**config.mk**
```make
export PLATFORM = asap7
export DESIGN_NAME = mmio_selfcheck
export DESIGN_NICKNAME = d
export VERILOG_FILES = /design/src/rtl/selfcheck_pkg.sv /design/src/rtl/sat_counter8.sv /design/src/rtl/mmio_selfcheck.sv
export SDC_FILE = /design/constraint.sdc
export NUM_CORES = 1
export LEC_CHECK = 0
export BUFFER_PORTS_ARGS = -buffer_cell BUFx2_ASAP7_75t_R
export CAP_MARGIN = 20
export CORE_MARGIN = 0.5
export CORE_UTILIZATION = 35
export CORNER = BC
export CTS_CLUSTER_SIZE = 30
export DETAILED_ROUTE_END_ITERATION = 8
export GPL_ROUTABILITY_DRIVEN = 1
export PLACE_DENSITY = 0.52
export SETUP_SLACK_MARGIN = 30.0
export SYNTH_ARGS = -nofsm -noshare
export SYNTH_HDL_FRONTEND = slang
export SYNTH_SLANG_ARGS = --single-unit
```
**constraint.sdc**
```tcl
# times in ps, capacitances in fF
create_clock -name clk -period 375 [get_ports clk]
set_input_delay 37.5 -clock clk [delete_from_list [all_inputs] [get_ports clk]]
set_output_delay 37.5 -clock clk [all_outputs]
set_load 3 [all_outputs]
```
**src/rtl/selfcheck_pkg.sv**
```systemverilog
// Purpose: shared types, constants and expected-result table for the MMIO self-check responder.
// Latency: n/a (package only).
// Backpressure: n/a (package only).
package selfcheck_pkg;

    // Largest number of result slots the responder can be built with.
    localparam int MAX_CHECKS = 16;

    // first_fail_idx value used when the first failure is not tied to a slot:
    // a duplicate write, an out-of-window store, or a timeout.
    localparam logic [4:0] NO_SLOT = 5'd31;

    typedef enum logic [1:0] {
        ST_IDLE = 2'd0,
        ST_RUN  = 2'd1,
        ST_PASS = 2'd2,
        ST_FAIL = 2'd3
    } state_t;

    // Result of decoding a store/load address against the slot window.
    typedef struct packed {
        logic       in_win;
        logic [3:0] idx;
    } slot_dec_t;

    // Expected results of the branch/upper-immediate directed program.
    // Slots past the program's result count are never in-window.
    function automatic logic [31:0] expected_val(input logic [3:0] idx);
        logic [31:0] v;
        case (idx)
            4'd0, 4'd1, 4'd2, 4'd3, 4'd4, 4'd5: v = 32'd1;
            4'd6:                               v = 32'h1234_5000;
            4'd7:                               v = 32'h0001_0078;
            default:                            v = 32'd0;
        endcase
        return v;
    endfunction

    // A byte address hits a slot when its offset from the base is word
    // aligned and the word index is below the slot count. Addresses below
    // the base wrap to a huge offset and therefore fall out of the window.
    function automatic slot_dec_t decode_slot(input logic [31:0] adr,
                                              input logic [31:0] base,
                                              input int          num);
        logic [31:0] off;
        slot_dec_t   d;
        off      = adr - base;
        d.in_win = (off[1:0] == 2'b00) && (off[31:2] < 30'(num));
        d.idx    = off[5:2];
        return d;
    endfunction

endpackage

```
**src/rtl/sat_counter8.sv**
```systemverilog
// Purpose: 8-bit event counter that sticks at 255 instead of wrapping.
// Latency: count visible the cycle after the enabled edge.
// Backpressure: none; one increment per cycle at most.
//
// Ports:
//   clk      rising-edge clock
//   rst_n    asynchronous active-low reset, clears the count
//   i_inc    increment enable
//   o_count  current count, registered
module sat_counter8 (
    input  logic       clk,
    input  logic       rst_n,
    input  logic       i_inc,
    output logic [7:0] o_count
);

    logic [7:0] r_count;

    always_ff @(posedge clk or negedge rst_n) begin
        if (!rst_n) begin
            r_count <= 8'd0;
        end else if (i_inc && (r_count != 8'hFF)) begin
            r_count <= r_count + 8'd1;
        end
    end

    assign o_count = r_count;

endmodule

```
**src/rtl/mmio_selfcheck.sv**
```systemverilog
// Purpose: scores result stores from the core's data-store port against an expected table; exposes verdict/tallies/readback.
// Latency: tallies, verdict and readback all registered, visible the cycle after the store/load edge.
// Backpressure: none; observes one store or load per cycle and never stalls the core.
//
// Ports:
//   clk, rst_n        clock, asynchronous active-low reset
//   memwrite          store strobe, one cycle per store
//   dataadr           store/load byte address
//   writedata         store data
//   readdata          captured slot value for an in-window load, else 0
//   done/pass/fail    verdict (done = PASS or FAIL state)
//   timeout           FAIL was caused by the run timer expiring
//   pass_count        matching first-writes, saturating
//   fail_count        mismatches, duplicates and out-of-window stores, saturating
//   first_fail_idx    slot of the first mismatch, NO_SLOT for other first causes
import selfcheck_pkg::*;

module mmio_selfcheck #(
    parameter logic [31:0] BASE_ADDR      = 32'd200,
    parameter int          NUM_CHECKS     = 8,
    parameter int          TIMEOUT_CYCLES = 280
) (
    input  logic        clk,
    input  logic        rst_n,
    input  logic        memwrite,
    input  logic [31:0] dataadr,
    input  logic [31:0] writedata,
    output logic [31:0] readdata,
    output logic        done,
    output logic        pass,
    output logic        fail,
    output logic        timeout,
    output logic [7:0]  pass_count,
    output logic [7:0]  fail_count,
    output logic [4:0]  first_fail_idx
);

    // Slots at or above NUM_CHECKS are never in-window; masking them in lets
    // the completion test be a plain AND across all MAX_CHECKS bits.
    localparam logic [MAX_CHECKS-1:0] CHECK_MASK =
        MAX_CHECKS'((32'd1 << NUM_CHECKS) - 32'd1);
    localparam logic [15:0] TIMEOUT_LIMIT = 16'(TIMEOUT_CYCLES);

    state_t                r_state;
    state_t                w_state_nxt;
    logic                  r_timeout;
    logic                  r_any_fail;
    logic [4:0]            r_ffi;
    logic [MAX_CHECKS-1:0] r_seen;
    logic [31:0]           r_slot [MAX_CHECKS];
    logic [31:0]           r_readdata;
    logic [15:0]           r_timer;

    slot_dec_t             w_dec;
    logic                  w_dup;
    logic                  w_match;
    logic                  w_store_win;
    logic                  w_store_ok;
    logic                  w_store_fail;
    logic [MAX_CHECKS-1:0] w_seen_nxt;
    logic                  w_all_seen;
    logic                  w_t_hit;
    logic                  w_timing;
    logic                  w_to_set;

    // ------------------------------------------------------------------
    // Store classification
    // ------------------------------------------------------------------
    assign w_dec        = decode_slot(dataadr, BASE_ADDR, NUM_CHECKS);
    assign w_dup        = r_seen[w_dec.idx];
    assign w_match      = (writedata == expected_val(w_dec.idx));
    assign w_store_win  = memwrite && w_dec.in_win;
    // Only a first write to a slot with the right value scores as a pass;
    // every other store (mismatch, duplicate, out-of-window) is a failure.
    assign w_store_ok   = w_store_win && !w_dup && w_match;
    assign w_store_fail = memwrite && !w_store_ok;

    assign w_seen_nxt = r_seen |
                        (w_store_win ? (MAX_CHECKS'(1) << w_dec.idx) : '0);
    assign w_all_seen = &(w_seen_nxt | ~CHECK_MASK);

    // The timer only runs while no verdict has been reached.
    assign w_timing = (r_state == ST_IDLE) || (r_state == ST_RUN);
    assign w_t_hit  = w_timing && (r_timer >= TIMEOUT_LIMIT);

    // ------------------------------------------------------------------
    // Verdict FSM
    // ------------------------------------------------------------------
    // Priority on one edge: a failing store beats the timer (FAIL without
    // timeout), and a completing good store beats the timer (PASS).
    always_comb begin
        w_state_nxt = r_state;
        w_to_set    = 1'b0;
        unique case (r_state)
            ST_IDLE, ST_RUN: begin
                if (w_store_fail) begin
                    w_state_nxt = ST_FAIL;
                end else if (w_store_ok && w_all_seen) begin
                    w_state_nxt = ST_PASS;
                end else if (w_t_hit) begin
                    w_state_nxt = ST_FAIL;
                    w_to_set    = 1'b1;
                end else if (memwrite) begin
                    w_state_nxt = ST_RUN;
                end
            end
            ST_PASS: begin
                if (w_store_fail) begin
                    w_state_nxt = ST_FAIL;
                end
            end
            ST_FAIL: begin
                w_state_nxt = ST_FAIL;
            end
            default: begin
                w_state_nxt = ST_FAIL;
            end
        endcase
    end

    always_ff @(posedge clk or negedge rst_n) begin
        if (!rst_n) begin
            r_state   <= ST_IDLE;
            r_timeout <= 1'b0;
        end else begin
            r_state <= w_state_nxt;
            if (w_to_set) begin
                r_timeout <= 1'b1;
            end
        end
    end

    // ------------------------------------------------------------------
    // Run timer: counts edges while no verdict, holds at all-ones.
    // ------------------------------------------------------------------
    always_ff @(posedge clk or negedge rst_n) begin
        if (!rst_n) begin
            r_timer <= 16'd0;
        end else if (w_timing && (r_timer != 16'hFFFF)) begin
            r_timer <= r_timer + 16'd1;
        end
    end

    // ------------------------------------------------------------------
    // First-failure capture. A timeout also counts as the first failure so
    // that a later mismatch cannot overwrite NO_SLOT.
    // ------------------------------------------------------------------
    always_ff @(posedge clk or negedge rst_n) begin
        if (!rst_n) begin
            r_any_fail <= 1'b0;
            r_ffi      <= NO_SLOT;
        end else if (!r_any_fail) begin
            if (w_store_fail) begin
                r_any_fail <= 1'b1;
                r_ffi      <= (w_store_win && !w_dup) ? {1'b0, w_dec.idx}
                                                      : NO_SLOT;
            end else if (w_to_set) begin
                r_any_fail <= 1'b1;
            end
        end
    end

    // ------------------------------------------------------------------
    // Slot capture and readback. Duplicate writes still overwrite the slot.
    // ------------------------------------------------------------------
    always_ff @(posedge clk or negedge rst_n) begin
        if (!rst_n) begin
            r_seen     <= '0;
            r_readdata <= 32'd0;
            for (int i = 0; i < MAX_CHECKS; i++) begin
                r_slot[i] <= 32'd0;
            end
        end else begin
            r_seen <= w_seen_nxt;
            if (w_store_win) begin
                r_slot[w_dec.idx] <= writedata;
            end
            if (!memwrite && w_dec.in_win) begin
                r_readdata <= r_slot[w_dec.idx];
            end else begin
                r_readdata <= 32'd0;
            end
        end
    end

    // ------------------------------------------------------------------
    // Tallies
    // ------------------------------------------------------------------
    sat_counter8 u_pass_cnt (
        .clk     (clk),
        .rst_n   (rst_n),
        .i_inc   (w_store_ok),
        .o_count (pass_count)
    );

    sat_counter8 u_fail_cnt (
        .clk     (clk),
        .rst_n   (rst_n),
        .i_inc   (w_store_fail),
        .o_count (fail_count)
    );

    assign readdata       = r_readdata;
    assign done           = (r_state == ST_PASS) || (r_state == ST_FAIL);
    assign pass           = (r_state == ST_PASS);
    assign fail           = (r_state == ST_FAIL);
    assign timeout        = r_timeout;
    assign first_fail_idx = r_ffi;

endmodule

```
# Word level (Yosys, flattened, before mapping)
# Memories as Yosys holds them, arrays and structs flattened.
# Index checks and enable logic that the tools add are counted.
[classes]
addsub = 4
reduce_logical = 23
mul = 0
bitwise_logic = 3
div_mod_pow = 0
shift = 1
eq_ne = 9
n_mux = 25
order_cmp = 5
[ops]
columns = ["operator", "count"]
rows = [
  ["bitwise mux 512 bit", 1],
  ["two-way mux 32 bit", 5],
  ["binary-select mux 32 bit (select 4 bit)", 1],
  ["demux 32 bit (select 4 bit)", 1],
  ["== test 32 bit", 1],
  ["subtractor 32 x 8 -> 32 bit (second input constant)", 1],
  ["< comparator 30 x 4 -> 1 bit (second input constant)", 1],
  ["adder 16 x 1 -> 16 bit (second input constant)", 1],
  ["adder 8 x 1 -> 8 bit (second input constant)", 2],
  ["greater-or-equal comparator 16 x 9 -> 1 bit (second input constant)", 1],
  ["two-way mux 16 bit", 1],
  ["!= test 16 bit (second input constant)", 1],
  ["!= test 8 bit (second input constant)", 2],
  ["bitwise OR 16 bit", 1],
  ["<< shifter 1 x 4 -> 16 bit (first input constant)", 1],
  ["logical AND 1 bit", 12],
  ["two-way mux 2 bit", 5],
  ["two-way mux 1 bit", 8],
  ["AND reduction 8 bit", 1],
  ["case mux 2 bit (3 select lines)", 1],
  ["greater-or-equal comparator 5 bit (second input constant)", 1],
  ["< comparator 4 x 5 -> 1 bit (second input constant)", 1],
  ["< comparator 5 x 1 -> 1 bit (second input constant)", 1],
  ["two-way mux 5 bit", 1],
  ["12 further kinds", 18],
]
[totals]
ramBits = 0
romBits = 104
in_bits = 67
latchBits = 0
regBits = 601
n_memories = 1
[mem_list]
columns = ["name", "depth", "width", "read_ports", "rd_clocked_by_memory_dff", "wr", "line_no", "rtl"]
rows = [
  ["(no name shown)", 8, 13, 1, 0, 0, "selfcheck_pkg.sv:30", "case (idx)"],
]

# Depth between registers and ports, before layout
# Gate-level depths: netlist of the first run.
[logic_depth]
depth_word = 14
ltp_mapped = 12
depth_no_buf = 9

# Modules after synthesis
# From an unflattened synthesis of the first run, not the netlist that was laid out.
[hier_totals]
hier_cells = 1759
hier_area_um2 = 256.025
[modules_own_cells]
columns = ["mod", "n_inst", "cells_each", "area_per_inst_um2", "seq_area_each_um2"]
rows = [
  ["mmio_selfcheck", 1, 1681, 244.215, 121.306],
  ["sat_counter8", 2, 39, 5.905, 3.033],
]

# Least setup slack after synthesis of the first run
# No wires, ideal clock.
[synth_path]
path_type = "input-to-reg"
startpoint = "in dataadr[16]"
endpoint = "reg r_slot[334] in the netlist's numbering"
setup_time_ps = 14.7
arrival_ps = 329.6
cell_stages = 11
required_ps = 360.3
slack_ps = 30.7
path_cell_list = "OR5x1 > OR3x1 > OA31x2 > OR5x1 > OR5x1 > BUFx3 > OR5x1 > BUFx2 > BUFx2 > NAND2x1 > OA21x2"
[synth_via]
elab_chain_cells = 4
[synth_rtl]
columns = ["element", "line_no", "rtl"]
rows = [
  ["start, declared", "mmio_selfcheck.sv:26", "input logic [31:0] dataadr,"],
  ["subtractor 32 x 8 -> 32 bit", "selfcheck_pkg.sv:47", "off = adr - base;"],
  ["< comparator 30 x 4 -> 1 bit", "selfcheck_pkg.sv:48", "d.in_win = (off[1:0] == 2'b00) && (off[31:2] < 30'(num));"],
  ["logical AND 1 bit", "selfcheck_pkg.sv:48", ""],
  ["logical AND 1 bit", "mmio_selfcheck.sv:72", "assign w_store_win = memwrite && w_dec.in_win;"],
  ["end signal, assigned by index", "mmio_selfcheck.sv:176", "r_slot[w_dec.idx] <= writedata;"],
  ["end, declared", "mmio_selfcheck.sv:50", "logic [31:0] r_slot [MAX_CHECKS];"],
]
# No other way between the ends.
# A chain may end at the register's enable or synchronous reset.

# Worst setup path in the final report of the first run
[layout_path]
startpoint = "in dataadr[11]"
endpoint = "reg r_slot[398] in the netlist's numbering"
# Same word-level chain as after synthesis.

==> flow_summary.yaml, run 1 <==
cells_and_area:
  final_cells: 2469
  n_antenna_cell: 0
  final_cell_mix: "395 x NAND2x1, 355 x OA21x2, 336 x DFFASRHQNx1, 336 x TIEHIx1, 192 x INVx1"
  regArea_um2: 127
  final_common_cell: "NAND2x1"
  num-nets-final: 2274
  multi_input_area_um2: 109
  area_growth_pct: 15.6
  post_route_cells_drive_above_1_share: 0.372
  fillers: 3665
timing:
  fmax_mhz: 3180
  skew_ps: 6.06
  whs_ps: 3.95
  fin_crit_ps: 314
  tns_ps: 0
  tightest_slew_ps: 303
  slew_viol_final: 0
  finalSetupViolations: 0
  period_share: 0.838
  relSlewSlack: 0.0516
  hold_viol_final: 0
  rsz0062_at_grt: "false"
routing:
  wl_per_cell_um: 2.36
  drc: 0
  drt_first_pass_iters: 4
  via_count: 17600
  dr.first_iter.drc_count: 339
  viasPerCell: 7.12
  ant_nets: 0
  drt_wl_total_um: 5830
synth:
  synthCells: 1763
  synth_ff_type: "DFFASRHQNx1"
  yosysSeqAreaShare: 0.498
  yosys.area_share.adder: 0
  synth_comb_area_leader: "compound AO/OA/AOI/OAI gates"
  avgSynthCellArea_um2: 0.145
  yosysWarnings: 1
  async_flop_share: 1.00
  synth_compound_area_frac: 0.226
  yosys.area_share.simple: 0.187
  yosys_register_bits: 336
  synth-xor-area-share: 0.0144
  netlist_area_um2: 256
  synthDistinctLibCells: 32
clocking:
  post_cts_resized: 0
  numCtsBuffers: 20
  clockBufferDepth: 3
  clock-sinks: 336
  clock_latency_ps: 71
  cts_tree: "done"
  root_buffer: "BUFx8"
  cts_setup_buffers: 0
  cts_htree_levels: 1
  clkTransAtPathRegs_ps: 14
critical_path:
  rr_startpoint: "r_seen[4]"
  cp.required_ps: 425
  worstSetupPathType: "primary input to flop"
  cp.arrival_ps: 365
  cp_cell_sequence: "BUFx2 -> OR4x1 -> OR2x2 -> OA31x2 -> OR5x1 -> OR5x1 -> OR4x2 -> BUFx24 -> NAND2x1 -> OA21x2"
  worstSetupEndpointType: "flop"
  path_buf_inv: 2
  cpMaxStageDelayCell: "OR5x1"
  rr_endpoint: "u_pass_cnt.o_count[3]"
  worst_setup_path_start_kind: "primary input"
  crit_family: "simple AND/OR/NAND/NOR gates"
  reg2reg_slack_ps: 97
  crit_top_cell: "OR5x1"
  slowest_delay_ps: 56
  r2r_cells: 9
  worstPathMaxFanout: 65
placed_design:
  io_buffers: 123
  gp_congestion: 0.535
  dp_hpwl_um: 3520
  place_inst: 2383
floorplan:
  num_rows: 99
  num_io_pins: 124
  fp.dieArea_um2: 786
  die_w_um: 28.0
  floorplan.initialDensity: 0.355
  core_area_um2: 720
  die_y_um: 28.0
global_route:
  grt_pass1_wl_um: 8950
  grt_pass1_vias: 15900
  grt-ovfl-total: 0
  grt_use_total: 0.0878
  grt_max_degree: 124
power:
  pwr-share-clk: 0.433
  power_frac_seq: 0.441
  ir_worst_vdd_uv: 5080
  switchingPower_uw: 700
  p_per_area_mw_per_mm2: 8610
  switching_share: 0.275
  power_frac_comb: 0.125
  internal_power_uw: 1840
  power_leakage_uw: 0.177
min_path:
  min_to: "r_slot[256]"
  worst_hold_path_type: "primary input to flop"
  worstHoldStart: "writedata[0]"
  holdPathStages: 3
run:
  max_cap_viol_count: 0
outcome:
  status: "finished, final reports clean"
## power by group through the flow
stage          sequential [uW]  combinational (uW)  clock (uW)
2_1_floorplan             1150                 222           0
3_3_place_gp              1150                 307           0
3_5_place_dp              1150                 307           0
4_1_cts                   1120                 320        1120
5_1_grt                   1120                 337        1160
6_report                  1120                 319        1100
## cell families (layout without fill, tap and decap cells)
logic type,Yosys count,count (layout)
AND/OR/NAND/NOR,531,531
AO/OA/AOI/OAI,533,533
other,1,336
XOR/XNOR,23,23
buffers and inverters,339,462
flip-flops,336,336
## worst max path at each step
stage                startpoint  slack [ps]  cells past startpoint     endpoint
floorplan           dataadr[16]          31                     11  r_slot[334]
global route        dataadr[11]          58                     10  r_slot[404]
detailed placement  dataadr[11]           2                     10   r_state[1]
finish              dataadr[11]          61                     10  r_slot[398]
CTS                 dataadr[11]          73                     10  r_slot[398]
global placement    dataadr[11]           7                     10   r_state[1]
## sequential cells by signal (all words and copies together) (netlist names)
register	flops
r_timer	16
r_state	2
first_fail_idx	4
r_any_fail	1
readdata	32
u_pass_cnt.o_count	8
timeout	1
u_fail_cnt.o_count	8
r_seen	8
r_slot	256
## metal layers
layer | routed length (um) | GRT usage
M7 | 0 | 0
M6 | 0 | 0
M5 | 96 | 0.0105
M4 | 383 | 0.0151
M3 | 2820 | 0.177
M2 | 2530 | 0.227
## worst register-to-register path, stage by stage (launching register included)
cell and delay, ps:
DFFASRHQNx1 50, NAND2x1 8, OA211x2 26, AO21x1 16, AO221x1 27, OR4x1 32, OR3x1 27, OR2x2 27
OR4x1 30, XNOR2x2 21
## cell usage after synthesis (12+ instances only)
library cell / instances / area (um^2)
OR5x1: 15 / 1.75
OR3x1: 28 / 2.45
OR2x2: 12 / 1.05
INVx1: 192 / 8.40
AND2x2: 19 / 1.66
OR4x1: 34 / 3.47
OA211x2: 128 / 14.9
DFFASRHQNx1: 336 / 127
XNOR2x2: 14 / 2.25
BUFx2: 143 / 10.4
NAND2x1: 395 / 34.6
OAI21x1: 16 / 1.87
OA21x2: 355 / 36.2
## what timing repair did
item	4_1_cts	5_1_grt
hold buffers	49	1
hold endpoints to repair	307	1
setup endpoints to repair	0	0
## final cells by class
type                       instances  share of cell area
sequential                       336               0.431
multi-input combinational       1087               0.369
timing repair buffer             234              0.0680
tie                              336              0.0497
inverter                         192              0.0284
clock buffer                      32              0.0275
tap                              248              0.0245
clock inverter                     4             0.00182
## through the flow
stage	instance area [um^2]	utilization	total power [uW]	setup slack [ps]
floorplan	270	-	1370	30.7
global placement	283	0.393	1460	6.68
detailed placement	283	0.393	1460	1.90
CTS	296	0.410	2560	73.1
global route	296	0.411	2620	57.7
finish	296	0.411	2540	60.9
Power figures use the tool's default switching activity.
==> run 2: changes to the inputs <==
--- a/config.mk
+++ b/config.mk
@@ -5,6 +5,7 @@
 export SDC_FILE = /design/constraint.sdc
 export NUM_CORES = 1
 export LEC_CHECK = 0
+export ABC_AREA = 1
 export BUFFER_PORTS_ARGS = -buffer_cell BUFx2_ASAP7_75t_R
 export CAP_MARGIN = 20
 export CORE_MARGIN = 0.5
==> constraint.sdc (replaced) <==
# times in ps, capacitances in fF
create_clock -name clk -period 310 [get_ports clk]
set_input_delay 31 -clock clk [delete_from_list [all_inputs] [get_ports clk]]
set_output_delay 31 -clock clk [all_outputs]
set_load 3 [all_outputs]
==> run 2 against run 1 <==
The run now ends with negative hold slack unresolved. Worst hold slack lost 6.9 ps. Critical path depth grew 5. Sequential cell count is the same. Clock skew grew 1.3 ps. Synthesized area shrank 3.1%. Clock power grew 16%. Combinational power grew 41%. Global-route usage grew 0.87 points. Critical endpoint is now r_timer[4].
==> flow_summary.yaml, run 2 <==
cells_and_area:
  utilization: 0.421
  final_area_um2: 295
  largest_reg_flops: 256
  largest_register: "r_slot"
  n_antenna_cell: 0
  area_growth_pct: 19.2
  post_route_cells_drive_above_1_share: 0.205
  final_cell_mix: "336 x DFFASRHQNx1, 336 x TIEHIx1, 264 x AO21x1"
  num-nets-final: 2304
clocking:
  cts_htree_levels: 1
  clockBufferDepth: 3
  root_buffer: "BUFx8"
  cts_tree: "done"
  clock_latency_ps: 72
  clock-sinks: 336
  clkTransAtPathRegs_ps: 15
  numCtsBuffers: 20
global_route:
  grtUsagem4: 0.0161
  m2_usage: 0.243
  grt_use_total: 0.0965
  grt_max_degree: 78
  grt_pass1_vias: 16100
  grt_use_m3: 0.200
  grt-busiest-layer: "M2"
  grt_pass1_wl_um: 9370
  grt-ovfl-total: 0
synth:
  netlist_area_um2: 248
  post-synth-top-count-cell: "DFFASRHQNx1"
  synth.area.top_cells: "DFFASRHQNx1 51%, AO21x1 9.3%, NOR2x1 8.6%"
  synthDistinctLibCells: 41
  async_flop_share: 1.00
  synthCells: 1692
  yosys.area.top_type: "DFFASRHQNx1"
  synth.top_cell.area_share: 0.514
  yosysWarnings: 1
  synth_common_cells: "336 x DFFASRHQNx1, 264 x AO21x1, 244 x NOR2x1"
  yosysSeqAreaShare: 0.514
  synth_ff_type: "DFFASRHQNx1"
  yosys_register_bits: 336
  avgSynthCellArea_um2: 0.146
critical_path:
  worst_setup_path_start_kind: "flop"
  rr_startpoint: "r_timer[0]"
  reg2reg_slack_ps: 29
  worstSetupPathType: "flop to flop"
  worstPathMaxFanout: 5
  r2r_cells: 15
  worstSetupEndpointType: "flop"
  crit_start: "r_timer[0]"
  rr_endpoint: "r_timer[4]"
  cp.required_ps: 368
  cp.arrival_ps: 340
routing:
  drc: 0
  dr.first_iter.drc_count: 441
  wl_per_cell_um: 2.46
  ant_nets: 0
  viasPerCell: 7.11
  drt_wl_total_um: 6130
  wl_m4_um: 467
  wl_m2_um: 2520
  wl_m3_um: 3040
  via_count: 17800
  drt_first_pass_iters: 4
timing:
  slew_viol_final: 0
  hold_viol_final: 2
  tns_ps: 0
  skew_ps: 7.36
  period_share: 0.907
  finalSetupViolations: 0
  whs_ps: -2.93
  tightest_slew_ps: 196
  fin_crit_ps: 281
  fmax_mhz: 3560
  rsz0062_at_grt: "true"
  relSlewSlack: 0.388
placed_design:
  dp_hpwl_um: 3870
  gp_congestion: 0.546
  io_buffers: 123
  placed_area_um2: 279
floorplan:
  core_area_um2: 702
  die_y_um: 27.6
  num_rows: 98
  die_w_um: 27.6
  num_io_pins: 124
  fp.dieArea_um2: 762
  floorplan.initialDensity: 0.353
run:
  max_cap_viol_count: 0
power:
  power_uw: 2950
  ir_worst_vdd_uv: 4970
  p_per_area_mw_per_mm2: 10000
  power_leakage_uw: 0.151
outcome:
  status: "finished, violations left"
  violations: "negative hold slack"
min_path:
  worst_hold_path_type: "primary input to asynchronous set/reset pin"
## run 2: changes by cell type in the layout (fill, tap and decap cells not counted), sizes merged, moves of 58 or more
cell,delta
AO21,+255
NOR2,+240
NAND2,-336
AND3,+87
OAI22,+62
AO221,+58
BUF,+78
OA211,-124
OA21,-347
## run 2: final cells by class
cell class / instances / area [um^2]
Clock inverter: 7 / 0.875
Multi-Input combinational cell: 982 / 101
Tie cell: 336 / 14.7
Sequential cell: 336 / 127
Tap cell: 246 / 7.17
Timing Repair Buffer: 315 / 26.3
Inverter: 246 / 10.9
Clock buffer: 29 / 7.26
Fill cell: 3596 / 406
## run 2: worst max-delay path by stage
stage | to | slack [ps] | depth (start not counted)
3_5_place_dp | r_state[0] | -6 | 18
2_1_floorplan | u_pass_cnt.o_count[4] | -7 | 16
6_report | r_timer[4] | 29 | 15
4_1_cts | r_timer[2] | 26 | 15
3_3_place_gp | r_slot[266] | -4 | 15
5_1_grt | r_timer[3] | 16 | 16
## run 2: kinds of logic after synthesis
logic type / synth area share
other: 0.000177
flip-flops: 0.514
AND/OR/NAND/NOR: 0.179
AO/OA/AOI/OAI: 0.209
buffers and inverters: 0.0820
XOR/XNOR: 0.0150
## run 2: worst max-delay path: stages, from the launching register on
cell	delay, ps
DFFASRHQNx1	45
NOR2x1	12
AND2x2	17
NAND2x1	9
NOR2x1	12
NAND2x1	9
NOR2x1	10
AND3x1	21
AND3x1	20
AND2x2	18
NAND2x2	9
NOR2x2	10
AOI21x1	17
BUFx6f	21
NAND2x2	11
XOR2x2	25
## run 2: per-layer routing
metal,share of wire,up-vias
M1,-,6342
M5,0.017,2
M3,0.50,954
M7,0,-
M2,0.41,10300
M4,0.076,113
M6,0,0
## run 2: report_power, final
part           internal (uW)  total [uW]  switching [uW]
clock network            667        1280             612
registers               1210        1220            16.0
logic                    170         449             279
total                   2050        2950             907
## run 2: what timing repair did
item | 4_1_cts | 5_1_grt
pin swaps | 3 | 13
hold buffers | 86 | 4
hold endpoints to repair | 307 | 8
setup endpoints to repair | 15 | 15
setup buffers | 7 | 3
gates resized for setup | 3 | 2
## run 2: through the flow
step	setup WS [ps]	cells
2_1_floorplan	-6.99	2027
3_3_place_gp	-4.02	2361
3_5_place_dp	-6.22	2361
4_1_cts	26.4	2490
5_1_grt	16.4	2497
6_report	28.8	2497
